===== src/rtl/div_pkg.sv =====
// rtl/div_pkg.sv - shared state type, constants and sign helper for div32_unit
package div_pkg;

    localparam int DIV_W     = 32;
    localparam int DIV_ITERS = 32;
    localparam int CNT_W     = $clog2(DIV_ITERS);

    localparam logic [CNT_W-1:0] LAST_ITER    = CNT_W'(DIV_ITERS - 1);
    localparam logic [DIV_W-1:0] DIV_ZERO_QUO = 32'hFFFF_FFFF;

    typedef enum logic [1:0] {
        IDLE  = 2'd0,
        CALC  = 2'd1,
        FIXUP = 2'd2
    } div_state_t;

    // Two's-complement negate when neg is set; used both to take magnitudes and to restore signs.
    function automatic logic [DIV_W-1:0] apply_sign(input logic [DIV_W-1:0] v, input logic neg);
        return neg ? (~v + 1'b1) : v;
    endfunction

endpackage


===== src/rtl/div_step.sv =====
// rtl/div_step.sv - one combinational restoring-division iteration
module div_step
    import div_pkg::*;
(
    input  logic [DIV_W-1:0] rem,
    input  logic [DIV_W-1:0] quo,
    input  logic [DIV_W-1:0] divisor,
    output logic [DIV_W-1:0] rem_next,
    output logic [DIV_W-1:0] quo_next
);

    logic [DIV_W:0]   shifted;
    logic [DIV_W+1:0] trial;
    logic             borrow;
    logic             unused_trial_bit;

    assign shifted = {rem, quo[DIV_W-1]};
    assign trial   = {1'b0, shifted} - {2'b00, divisor};
    assign borrow  = trial[DIV_W+1];

    // A kept difference is always below the divisor, so it fits back into DIV_W bits.
    assign rem_next         = borrow ? shifted[DIV_W-1:0] : trial[DIV_W-1:0];
    assign quo_next         = {quo[DIV_W-2:0], ~borrow};
    assign unused_trial_bit = trial[DIV_W];

endmodule


===== src/rtl/div32_unit.sv =====
// rtl/div32_unit.sv - multi-cycle 32-bit divider for HI/LO; DIV_SIGNED_EN enables signed DIV
module div32_unit
    import div_pkg::*;
#(
    parameter int WIDTH = 32
) (
    input  logic             Clk,
    input  logic             Rst_n,
    input  logic             Start,
    input  logic             Signed,
    input  logic             Cancel,
    input  logic [WIDTH-1:0] Dividend,
    input  logic [WIDTH-1:0] Divisor,
    output logic             Busy,
    output logic             Done,
    output logic             DivZero,
    output logic [WIDTH-1:0] Quotient,
    output logic [WIDTH-1:0] Remainder
);

    div_state_t       state, state_next;
    logic [CNT_W-1:0] count;
    logic [DIV_W-1:0] rem_r, quo_r, dsr_r;
    logic [DIV_W-1:0] rem_step, quo_step;
    logic             dz_r;
    logic             accept;
    logic             zero_dsr;
    logic [DIV_W-1:0] dvd_mag, dsr_mag, quo_fix, rem_fix;

    assign zero_dsr = (Divisor == '0);

    div_step u_step (
        .rem      (rem_r),
        .quo      (quo_r),
        .divisor  (dsr_r),
        .rem_next (rem_step),
        .quo_next (quo_step)
    );

`ifdef DIV_SIGNED_EN
    logic dvd_neg, dsr_neg, neg_q, neg_r;

    assign dvd_neg = Signed & Dividend[DIV_W-1];
    assign dsr_neg = Signed & Divisor[DIV_W-1];
    assign dvd_mag = apply_sign(Dividend, dvd_neg);
    assign dsr_mag = apply_sign(Divisor, dsr_neg);

    // A zero-divisor result is returned raw, so its sign flags stay clear.
    always_ff @(posedge Clk or negedge Rst_n) begin
        if (!Rst_n) begin
            neg_q <= 1'b0;
            neg_r <= 1'b0;
        end else if (accept) begin
            neg_q <= ~zero_dsr & (dvd_neg ^ dsr_neg);
            neg_r <= ~zero_dsr & dvd_neg;
        end
    end

    assign quo_fix = apply_sign(quo_r, neg_q);
    assign rem_fix = apply_sign(rem_r, neg_r);
`else
    logic unused_signed;

    assign unused_signed = Signed;
    assign dvd_mag       = Dividend;
    assign dsr_mag       = Divisor;
    assign quo_fix       = quo_r;
    assign rem_fix       = rem_r;
`endif

    always_ff @(posedge Clk or negedge Rst_n) begin
        if (!Rst_n) state <= IDLE;
        else        state <= state_next;
    end

    always_comb begin
        state_next = state;
        if (Cancel) begin
            state_next = IDLE;
        end else begin
            case (state)
                IDLE:    if (Start) state_next = zero_dsr ? FIXUP : CALC;
                CALC:    if (count == LAST_ITER) state_next = FIXUP;
                FIXUP:   state_next = IDLE;
                default: state_next = IDLE;
            endcase
        end
    end

    always_comb begin
        Busy   = 1'b0;
        accept = 1'b0;
        Busy   = (state != IDLE);
        accept = (state == IDLE) && Start && !Cancel;
    end

    always_ff @(posedge Clk or negedge Rst_n) begin
        if (!Rst_n) begin
            count     <= '0;
            rem_r     <= '0;
            quo_r     <= '0;
            dsr_r     <= '0;
            dz_r      <= 1'b0;
            Done      <= 1'b0;
            DivZero   <= 1'b0;
            Quotient  <= '0;
            Remainder <= '0;
        end else begin
            Done <= 1'b0;
            if (accept) begin
                count <= '0;
                dsr_r <= dsr_mag;
                dz_r  <= zero_dsr;
                if (zero_dsr) begin
                    quo_r <= DIV_ZERO_QUO;
                    rem_r <= Dividend;
                end else begin
                    quo_r <= dvd_mag;
                    rem_r <= '0;
                end
            end else if (state == CALC && !Cancel) begin
                rem_r <= rem_step;
                quo_r <= quo_step;
                count <= count + 1'b1;
            end else if (state == FIXUP && !Cancel) begin
                Quotient  <= quo_fix;
                Remainder <= rem_fix;
                DivZero   <= dz_r;
                Done      <= 1'b1;
            end
        end
    end

endmodule


===== config.mk =====
export PLATFORM = ihp-sg13g2
export DESIGN_NAME = div32_unit
export DESIGN_NICKNAME = d
export VERILOG_FILES = /design/src/rtl/div_pkg.sv /design/src/rtl/div_step.sv /design/src/rtl/div32_unit.sv
export SDC_FILE = /design/constraint.sdc
export NUM_CORES = 1
export LEC_CHECK = 0
export BUFFER_PORTS_ARGS = -buffer_cell sg13g2_buf_2
export CAP_MARGIN = 20
export CORE_MARGIN = 30
export CORE_UTILIZATION = 60
export CTS_BUF_LIST = sg13g2_buf_2 sg13g2_buf_4 sg13g2_buf_8
export CTS_CLUSTER_SIZE = 6
export DETAILED_ROUTE_END_ITERATION = 10
export PLACE_DENSITY_LB_ADDON = 0.15
export SETUP_SLACK_MARGIN = 0.2
export SYNTH_ARGS = -nofsm -noshare
export SYNTH_HDL_FRONTEND = slang
export SYNTH_HIERARCHICAL = 1
export SYNTH_SLANG_ARGS = --single-unit

===== constraint.sdc =====
create_clock -name Clk -period 3.9 [get_ports Clk]
set_input_delay 0.39 -clock Clk [delete_from_list [all_inputs] [get_ports Clk]]
set_output_delay 0.39 -clock Clk [all_outputs]
set_load 0.02 [all_outputs]

* Yosys cells after proc, flatten, opt, wreduce, memory -nomap -nowiden *
Cells that the tools add are included.

operators by class
  equal/unequal tests = 5
  $add $sub $neg = 2
  divide/modulo/power cells = 0
  bitwise operators = 3
  multiplexer cells = 17
  reduce and logical (&&, ||, !) cells = 11
  shift operators = 0
  multipliers = 0
  $lt $le $gt $ge = 0

operators with widths
  cell                 count
  $mux 32              7
  $sub 33x32->34       1
  $logic_not 32->1     1
  $mux 5               2
  $mux 2               4
  $ne 3x3->1 const B   2
  $add 5x1->5 const B  1
  $eq 5x5->1 const B   1
  $logic_and 1x1->1    4
  $pmux 2 s2           1
  $reduce_bool 2->1    2
  $mux 1               3
  $not 1->1            3
  $reduce_and 3->1     1
  $eq 2x1->1 const B   1
  $eq 2x2->1 const B   1
  $logic_not 2->1      1
  $reduce_and 2->1     1
  $logic_not 1->1      1

word-level totals
  input port bits = 69
  memories = 0
  bits in registers = 170
  bits in read-only memories = 0
  logic and storage cells = 48
  memory bits (writable) = 0
  latch bits = 0

* Depth between registers and ports, before layout *
Gate-level depths: netlist of run 1.

  word-level depth = 5
  gate-level depth with buffers = 17
  mapped depth without buffers = 13

* Modules after synthesis *
Netlist of run 1, hierarchy kept.

modules (own cells, without submodules)
  module      times used  cells each  seq. area each (µm²)  area an instance (µm²)
  div32_unit  1           592         8328.1                13429.4
  div_step    1           368         0.0                   3654.1

* Worst setup path before layout of run 1 *
No wires, ideal clock.

  kind = reg2reg
  start = register rem_r[4] (netlist: rem_fix[4])
  end = register rem_r[9] (netlist: rem_fix[9])
  arrival = 1.866 ns
  period minus slack after synthesis = 2.001 ns
  slack = 1.899 ns
  path buffers = 4
  cell stages (with the launch flop) = 18
  cell sequence = dfrbpq_1 buf_8 nand2b_1 nand4_1 or4_1 nand4_1 buf_4 a22oi_1 a21oi_2 a21o_2 a22oi_1 o21ai_1 buf_4 buf_16 nand3_1 xnor2_1 nor2_1 nor4_2

between the ends
  cells in the longest elaborated chain, start to end = 4

RTL lines
  element                 line               text
  from (decl)             div32_unit.sv:23   logic [DIV_W-1:0] rem_r, quo_r, dsr_r;
  from (signal assigned)  div32_unit.sv:116  rem_r <= Dividend;
  from (signal assigned)  div32_unit.sv:122  rem_r <= rem_step;
  $sub 33x32->34          div_step.sv:18     assign trial = {1'b0, shifted} - {2'b00, divisor};
  $mux 32                 div_step.sv:22     assign rem_next = borrow ? shifted[DIV_W-1:0] : trial[DIV_W-1:0];
  named net rem_step[9]   div32_unit.sv:24   logic [DIV_W-1:0] rem_step, quo_step;
  $mux 32                 div32_unit.sv:121  end else if (state == CALC && !Cancel) begin
  $mux 32                 div32_unit.sv:110  if (accept) begin

The timed path passes the listed nets, and every way through them passes these cells. The select of a mux whose other input is x is not followed.
A chain may end at the register's enable or synchronous reset.

* Worst setup path in the final report of run 1 *
  start = register quo_r[31] (netlist: quo_fix[31])
  end = register rem_r[13] (netlist: rem_fix[13])

between the ends
  cells in the longest elaborated chain, start to end = 4

RTL lines
  element                 line               text
  from (decl)             div32_unit.sv:23
  from (signal assigned)  div32_unit.sv:118  quo_r <= dvd_mag;
  from (signal assigned)  div32_unit.sv:123  quo_r <= quo_step;
  $sub 33x32->34          div_step.sv:18
  $mux 32                 div_step.sv:22
  named net rem_step[13]  div32_unit.sv:24
  $mux 32                 div32_unit.sv:121
  $mux 32                 div32_unit.sv:110

The timed path passes the listed nets, and every way through them passes these cells. The select of a mux whose other input is x is not followed.

==> flow_summary_export.csv, run 1 <==
group,metric,value,unit
outcome,status,"complete, but fails checks",
outcome,failed_checks,"max-fanout violations",
power_and_ir_drop,power_density,380.1,nW/um2
routing,wl_metal4,628,um
sta,fin_crit_sh,71.96,%
synthesis,synth_cell_type_count,39,
final_layout,drive_gt1_share,19.32,%
setup_path,path_buf_inv,3,
floorplanning,dieArea,52320,um2
final_layout,final_util,68.73,%
placement,numPortBuffers,134,
floorplanning,coreArea,28020,um2
setup_path,crit_top_cell,"buf_1",
sta,worst_slew_pin_slew,398.2,ps
power_and_ir_drop,p_sw_share,28.07,%
clock_tree,h-tree-depth,5,
synthesis,ys_seq_area_share,48.75,%
floorplanning,ios,136,
min_path,holdCritPathClass,"in -> reg",
setup_path,start_kind,"flop",
global_routing,grt.overflow.total,0,
setup_path,max_stage_delay,320,ps
global_routing,track_usage,8.227,%
synthesis,synth_nets,1029,
routing,drtPass1Iterations,4,
power_and_ir_drop,leakagePower,675.8,nW
floorplanning,rows,44,
setup_path,cp_max_fo,7,
synthesis,ys.warnings.count,4,
sta,maxSlewViolCount,0,
sta,fmax,356.3,MHz
routing,top_layer_used,"Metal4",
routing,via_per_inst,6.138,
synthesis,syn_avg_cell_area,17.80,um2
synthesis,ys_top_cells_by_count,"170 x dfrbpq_1, 111 x nor2_1, 99 x mux2_1",
synthesis,yosysMostFrequentCell,"dfrbpq_1",
synthesis,synth-main-ff-cell,"dfrbpq_1",
clock_tree,cts_tree,"done",
setup_path,worstSetupPathType,"reg -> reg",
global_routing,grt_max_degree,17,
routing,post-route-drc-count,0,
clock_tree,post-cts-setup-buffers,0,
routing,ant_nets,0,
floorplanning,taps,0,
floorplanning,die_h,228.7,um
setup_path,crit_arrival,2970,ps
placement,place.detailed.hpwl,26.05,mm
routing,drt_iter0_drc,330,
power_and_ir_drop,power_switching,2.055,mW
sta,drv_fanout,1,
routing,via_count,7052,
setup_path,cpMaxStageDelayCell,"nand4_1",
floorplanning,die_x,228.7,um
floorplanning,start_util,60.97,%
sta,rsz0062_at_grt,"false",
clock_tree,cts_buffers,49,
routing,routed-wl-metal3,16.04,mm
sta,hold_slack,268.7,ps
final_layout,fillCellCount,1299,
synthesis,yosys.area.top_type,"dfrbpq_1",
flow_run,drv_cap,0,
sta,hold_viol_final,0,
clock_tree,cts_resized,0,
sta,slew_headroom,84.12,%
placement,placed_area,18050,um2
power_and_ir_drop,p_clk_share,19.6,%
clock_tree,clock_latency,310,ps
setup_path,worstSetupEndpointType,"flop",
final_layout,final_nets,1210,
synthesis,synthCells,960,
global_routing,grt_pass1_wl,49.75,mm
clock_tree,clockRootBuffer,"buf_8",
sta,post-route-min-period,2807,ps
synthesis,yosys.area.top_type_share,48.75,%
power_and_ir_drop,p_int,5.264,mW
clock_tree,clock_path_buffers,3,
clock_tree,cts.sinks,170,
global_routing,antenna_found_initial,0,
power_and_ir_drop,total_power,7.319,mW
setup_path,required,4060,ps
final_layout,syn_to_final_growth,12.72,%
final_layout,final_area,19260,um2
power_and_ir_drop,comb_power_share,30.5,%
clock_tree,hold_buffers,0,
placement,gp_congestion,0.5205,
global_routing,first_global_vias,7530,
synthesis,synth.area.top_cells,"dfrbpq_1 49%, mux2_1 11%, nor2_1 4.7%",
power_and_ir_drop,seqPwrFrac,49.9,%
clock_tree,path_clk_slew,30,ps
synthesis,syn-cell-area,17080,um2
setup_path,path_cells,"nand2b_2 > a221oi_1 > or4_1 > nand4_1 > a22oi_1 > a21oi_2 > a21o_2 > a22oi_1 > o21ai_1 > buf_1 > buf_1 > buf_1 > nand2_1 > xnor2_1 > nor2_1 > nor4_2",
routing,wl_per_cell,28.03,um
setup_path,critPathTopFamily,"compound AO/OA/AOI/OAI gates",
routing,drt-total-wl,32.21,mm
power_and_ir_drop,ir_worst_vdd,12.08,mV
final_layout,diodes,0,
sta,setup_viol,0,
routing,drt-metal2-wl,15.53,mm
sta,fin_setup_tns,0,ps
sta,fin_skew,6.794,ps
synthesis,ys_ff_latch,170,
==> cell families after synthesis <==
kind of cell / after synthesis / synth area share (%)
mux: 99 / 10.51
compound gates: 146 / 9.415
xor+xnor: 64 / 5.438
simple gates: 329 / 18.80
flops: 170 / 48.75
buf+inv: 152 / 7.084
==> layout by cell type (no fill, tap or decap), types with 9 or more instances in the layout <==
cell type and count:
nor2_1 111, a21oi_1 22, nor2b_1 21, buf_8 49
buf_1 84, buf_2 134, xor2_1 10, mux2_1 99
o21ai_1 52, a221oi_1 36, nand3_1 19, a22oi_1 26
dfrbpq_1 170, inv_1 74, xnor2_1 54, and2_1 9
nand2_1 54, nand3b_1 25, nor4_2 27, nand2b_1 24
==> flip-flops by register name, summed over array words and instances (netlist names) <==
name and cells:
Quotient 32, Remainder 32, dsr_r 32, quo_fix 32
rem_fix 32, count 5, state 2, DivZero 1
Done 1, dz_r 1
==> final cells by class <==
cell class / instances / area, um2 / area share, %
inverters: 64 / 348.4 / 1.809
repair buffers: 218 / 1825 / 9.478
multi-input cells: 638 / 7546 / 39.18
clock buffers: 49 / 1156 / 6.002
flip-flops and latches: 170 / 8328 / 43.24
clock inverters: 10 / 54.43 / 0.2826
==> routing by layer <==
layer | up-vias | global-route usage, %
Metal4 | 0 | 0
Metal2 | 3157 | 18.30
Metal5 | - | 0
Metal3 | 111 | 14.90
Metal1 | 3784 | -
==> final timing paths <==
path | to | start | depth (start not counted) | slack, ps
setup / recovery | rem_fix[13] | quo_fix[31] | 16 | 1090
hold / removal | quo_fix[19] | Dividend[19] | 3 | 270
setup reg to reg | rem_fix[13] | quo_fix[31] | 16 | 1090
min in group asynchronous | Remainder[23] | Rst_n | 2 | 490
max in group asynchronous | Quotient[5] | Rst_n | 5 | 2610
hold reg to reg | dz_r | dz_r | 2 | 280
==> stage by stage <==
stage               setup WS, ps  instances
global route               825.9       1149
finish                      1093       1149
CTS                         1050       1149
floorplan                   1899        960
global placement            1151       1090
detailed placement          1050       1090
==> worst reg2reg max path: stages (launching register included) <==
cell,delay (ps)
dfrbpq_1,220
nand2b_2,170
a221oi_1,200
or4_1,140
nand4_1,320
a22oi_1,240
a21oi_2,190
a21o_2,190
a22oi_1,90
o21ai_1,110
buf_1,150
buf_1,150
buf_1,150
nand2_1,70
xnor2_1,90
nor2_1,60
nor4_2,130
==> power groups by stage <==
| stage | combinational [mW] | sequential [mW] | clock [mW] |
|---|---|---|---|
| after floorplan | 1.63 | 3.70 | 0 |
| after global placement | 2.20 | 3.67 | 0 |
| after detailed placement | 2.24 | 3.68 | 0 |
| after CTS | 2.25 | 3.67 | 1.44 |
| after global routing | 2.47 | 3.74 | 1.52 |
| final | 2.23 | 3.65 | 1.43 |
No activity file was read; power rests on OpenSTA's default activity.
==> run 2, diff against run 1 <==
CORE_UTILIZATION = 59   (was 60)
clock period = 2.8 ns   (was 3.9 ns; I/O delays follow)
==> run 2 against run 1 <==
  * The run still ends with max-fanout violations unresolved
  * First-iteration DRC count down 6.1%
  * Sequential share of layout area down 0.19 points
  * Register-to-register slack worse by 700 ps
  * Total power up 40%
  * Die area up 1.2%
  * Via count up 1.3%
  * Clock-buffer cell count unchanged
  * Hold slack worse by 100 ps
  * Cell count up 0.87%
  * Setup slack worse by 700 ps
  * Largest cell class unchanged
==> flow_summary_export.csv, run 2 (synthesized netlist as in run 1, its figures left out) <==
group,metric,value,unit
outcome,status,"complete, but fails checks",
outcome,failed_checks,"max-fanout violations",
min_path,holdCritPathClass,"in -> reg",
clock_tree,clock_latency,300,ps
floorplanning,die_x,230.2,um
routing,top_layer_used,"Metal4",
setup_path,worstSetupPathType,"reg -> reg",
floorplanning,taps,0,
sta,fin_crit_sh,86.11,%
clock_tree,path_clk_slew,30,ps
routing,drtPass1Iterations,5,
clock_tree,cts_buffers,49,
setup_path,worstSetupEndpointType,"flop",
global_routing,grt_pass1_wl,50.39,mm
setup_path,required,2970,ps
routing,drt-total-wl,33.31,mm
sta,rsz0062_at_grt,"false",
floorplanning,die_h,230.2,um
power_and_ir_drop,ir_worst_vdd,15.33,mV
final_layout,final_common_cell,"dfrbpq_1",
clock_tree,cts_resized,0,
routing,via_per_inst,6.161,
clock_tree,clock_path_buffers,3,
sta,setup_viol,0,
sta,fmax,414.8,MHz
routing,wl_metal4,685,um
setup_path,path_buf_inv,3,
final_layout,final_nets,1220,
final_layout,drive_gt1_share,19.67,%
clock_tree,h-tree-depth,5,
sta,drv_fanout,1,
sta,fin_ws,389.0,ps
final_layout,syn_to_final_growth,13.21,%
setup_path,r2r_slack,390,ps
sta,maxSlewViolCount,0,
routing,via_count,7141,
flow_run,drv_cap,0,
sta,slew_headroom,84.95,%
clock_tree,cts_tree,"done",
floorplanning,ios,136,
floorplanning,coreArea,28260,um2
global_routing,track_usage,8.332,%
sta,fin_skew,5.096,ps
floorplanning,rows,44,
global_routing,antenna_found_initial,0,
clock_tree,clockRootBuffer,"buf_8",
global_routing,first_global_vias,7392,
setup_path,crit_arrival,2580,ps
power_and_ir_drop,leakagePower,679.7,nW
floorplanning,dieArea,52980,um2
placement,numPortBuffers,134,
setup_path,cp_max_fo,8,
sta,fin_setup_tns,0,ps
clock_tree,cts.sinks,170,
global_routing,grt.overflow.total,0,
routing,routed-wl-metal3,16.41,mm
floorplanning,start_util,60.45,%
placement,pre_cts_slack,261.1,ps
setup_path,start_kind,"flop",
power_and_ir_drop,power_density,530.0,nW/um2
clock_tree,hold_buffers,0,
routing,wl_per_cell,28.74,um
sta,post-route-min-period,2411,ps
setup_path,critPathTopFamily,"compound AO/OA/AOI/OAI gates",
sta,hold_viol_final,0,
sta,worst_slew_pin_slew,377.4,ps
final_layout,diodes,0,
global_routing,grt_max_degree,17,
setup_path,cpMaxStageDelayCell,"a221oi_1",
routing,drt_iter0_drc,310,
setup_path,max_stage_delay,230,ps
placement,gp_congestion,0.5400,
routing,drt-metal2-wl,16.21,mm
setup_path,path_cells,"nand2b_2 > a221oi_1 > or4_1 > nand4_1 > a22oi_1 > a21oi_2 > a21o_2 > a22oi_1 > o21ai_1 > buf_2 > buf_1 > buf_1 > nand2_1 > xnor2_1 > nor2_1 > nor4_2",
final_layout,mostFrequentLayoutCells,"170 x dfrbpq_1, 140 x buf_2, 111 x nor2_1, 99 x mux2_1, 88 x buf_1",
routing,ant_nets,0,
routing,post-route-drc-count,0,
placement,place.detailed.hpwl,26.60,mm
clock_tree,post-cts-setup-buffers,0,
-- run 2: cell count changes in the layout (fill, tap and decap cells not counted), sizes merged --
| cell | delta |
|---|---|
| buf | +10 |
-- run 2: metrics by stage --
stage          std cells  area [um2]  power [mW]  hold WS [ps]  util [%]
6_report            1159       19340       10.25         166.4     68.44
5_1_grt             1159       19340       10.82         137.6     68.44
4_1_cts             1154       19300       10.27         143.2     68.30
3_5_place_dp        1095       18090       8.260         280.6     64.02
3_3_place_gp        1095       18090       8.191         275.1     64.02
2_1_floorplan        960       17080       7.436         262.6         -
-- run 2: area by class of cell --
| cell class | count | area [um2] |
|---|---|---|
| flip-flops and latches | 170 | 8328 |
| fillers | 1358 | 8920 |
| clock buffers | 49 | 1156 |
| repair buffers | 228 | 1909 |
| inverters | 64 | 348.4 |
| multi-input cells | 638 | 7546 |
| clock inverters | 10 | 54.43 |
-- run 2: where the power goes --
part	switching (mW)	internal [mW]
combinational	1.59	1.56
clock	0.710	1.29
sequential	0.590	4.51
total	2.89	7.36
-- run 2: path summary, 6_finish.rpt --
kind | start | to | depth (start not counted)
min reg2reg | dz_r | dz_r | 2
min | Dividend[26] | quo_fix[26] | 3
max | quo_fix[31] | rem_fix[12] | 16
max reg2reg | quo_fix[31] | rem_fix[12] | 16
max in group asynchronous | Rst_n | quo_fix[8] | 5
min in group asynchronous | Rst_n | Remainder[20] | 1
-- run 2: routing by layer --
layer,vias up,GRT usage [%]
Metal1,3800,-
Metal2,3228,18.88
Metal3,113,14.81
Metal4,0,0.008388
Metal5,-,0
-- run 2: worst register-to-register path, stage by stage (launching register included) --
cell	delay, ps
dfrbpq_1	220
nand2b_2	170
a221oi_1	230
or4_1	150
nand4_1	140
a22oi_1	180
a21oi_2	170
a21o_2	180
a22oi_1	80
o21ai_1	70
buf_2	120
buf_1	80
buf_1	130
nand2_1	60
xnor2_1	90
nor2_1	70
nor4_2	130
==> run 3, diff against run 2 <==
CORE_MARGIN = 17   (was 30)
==> run 3 against run 2 <==
  * The flow still finishes with violations (max-fanout violations)
  * Clock-buffer cell count unchanged
  * Combinational power increased by 1%
  * Core utilization increased by 0.41 points
  * Register-to-register slack improved by 20 ps
==> flow_summary_export.csv, run 3 (synthesized netlist as in run 1, its figures left out) <==
group,metric,value,unit
clock_tree,cts_resized,0,
global_routing,antenna_found_initial,0,
clock_tree,cts.sinks,170,
floorplanning,rows,44,
sta,post-route-min-period,2390,ps
final_layout,regArea,8328,um2
sta,hold_slack,159.9,ps
placement,pre_cts_slack,274.8,ps
flow_run,drv_cap,0,
clock_tree,path_clk_slew,30,ps
final_layout,final_nets,1221,
global_routing,first_global_vias,7486,
outcome,status,"complete, but fails checks",
final_layout,fin_cells,1160,
sta,fin_crit_sh,85.36,%
final_layout,fillCellCount,1323,
setup_path,cp_max_fo,8,
final_layout,mostFrequentLayoutCells,"170 x dfrbpq_1, 142 x buf_2, 111 x nor2_1, 99 x mux2_1, 84 x buf_1",
sta,worst_slew_pin_slew,421.9,ps
min_path,holdCritPathClass,"in -> reg",
sta,maxSlewViolCount,0,
sta,fin_setup_tns,0,ps
routing,via_per_inst,6.153,
setup_path,required,2960,ps
clock_tree,cts_buffers,49,
power_and_ir_drop,leakagePower,678.1,nW
routing,via_count,7137,
sta,setup_viol,0,
floorplanning,dieArea,41680,um2
power_and_ir_drop,ir_worst_vdd,7.384,mV
routing,wl_per_cell,27.12,um
final_layout,diodes,0,
final_layout,multi_input_area,7546,um2
clock_tree,cts_tree,"done",
sta,fmax,418.4,MHz
setup_path,start_kind,"flop",
clock_tree,hold_buffers,0,
clock_tree,clockRootBuffer,"buf_8",
global_routing,grt_max_degree,17,
floorplanning,start_util,60.62,%
routing,drt-total-wl,31.46,mm
floorplanning,die_h,204.2,um
setup_path,crit_arrival,2550,ps
sta,rsz0062_at_grt,"false",
clock_tree,clock_path_buffers,3,
final_layout,syn_to_final_growth,13.56,%
sta,drv_fanout,1,
routing,post-route-drc-count,0,
sta,fin_skew,7.028,ps
clock_tree,clock_latency,310,ps
final_layout,final_util,68.85,%
global_routing,grt.overflow.total,0,
clock_tree,h-tree-depth,5,
outcome,failed_checks,"max-fanout violations",
routing,ant_nets,0,
sta,fin_ws,409.8,ps
global_routing,grt_pass1_wl,49.45,mm
global_routing,track_usage,10.18,%
placement,place.detailed.hpwl,24.96,mm
floorplanning,ios,136,
setup_path,worstSetupPathType,"reg -> reg",
placement,dp_cells,1097,
setup_path,worstSetupEndpointType,"flop",
routing,drtPass1Iterations,5,
power_and_ir_drop,power_density,530.6,nW/um2
floorplanning,die_x,204.2,um
final_layout,drive_gt1_share,20.09,%
sta,slew_headroom,83.17,%
placement,gp_congestion,0.5382,
sta,hold_viol_final,0,
floorplanning,coreArea,28180,um2
routing,drt_iter0_drc,361,
floorplanning,taps,0,
setup_path,reg2reg_depth,16,
min_path,min_path_cells,3,
final_layout,final_common_cell,"dfrbpq_1",
placement,numPortBuffers,134,
==> run 3: changes by cell type in the layout (fill, tap and decap cells not counted) <==
cell and change:
buf_8 +3, buf_2 +2, buf_1 -4
==> run 3: final cells by class <==
type                       instances  area share (%)
sequential                       170           42.93
multi-input combinational        638           38.89
timing repair buffer             229           10.15
clock buffer                      49           5.957
inverter                          64           1.796
clock inverter                    10          0.2806
==> run 3: stage by stage <==
stage / cell area [um2] / power, mW
2_1_floorplan: 17080 / 7.436
3_3_place_gp: 18140 / 8.212
3_5_place_dp: 18140 / 8.268
4_1_cts: 19350 / 10.30
5_1_grt: 19400 / 10.86
6_report: 19400 / 10.30
==> run 3: layer usage <==
metal	track usage [%]	wire length, um	up-vias
Metal5	0	37	-
Metal4	0.01066	400	8
Metal3	17.79	15410	100
Metal2	23.49	15610	3225
Metal1	-	-	3804
==> run 3: worst paths after layout <==
kind / start / endpoint / slack, ps
max: quo_fix[31] / rem_fix[26] / 410
min: Dividend[22] / quo_fix[22] / 160
max reg2reg: quo_fix[31] / rem_fix[26] / 410
min reg2reg: dz_r / dz_r / 290
max in group asynchronous: Rst_n / quo_fix[24] / 1780
min in group asynchronous: Rst_n / Quotient[18] / 250
==> run 3: repair_timing <==
action                                 in CTS  in global routing
endpoints found under the hold margin       0                  0
setup buffers                               0                  4
setup endpoints to repair                   0                 32
==> run 3: power by group <==
part / switching [mW] / total [mW] / internal, mW
combinational: 1.58 / 3.19 / 1.61
clock: 0.717 / 2.01 / 1.29
sequential: 0.584 / 5.09 / 4.51
==> run 3: worst max-delay path, stage by stage, from the launching register on <==
cell and delay [ps]:
dfrbpq_1 230, nand2b_2 170, a221oi_1 200, or4_1 140
nand4_1 150, a22oi_1 190, a21oi_2 180, a21o_2 190
a22oi_1 100, o21ai_1 70, buf_2 120, buf_8 90
buf_8 80, o21ai_1 50, xnor2_1 110, inv_1 50
a221oi_1 130
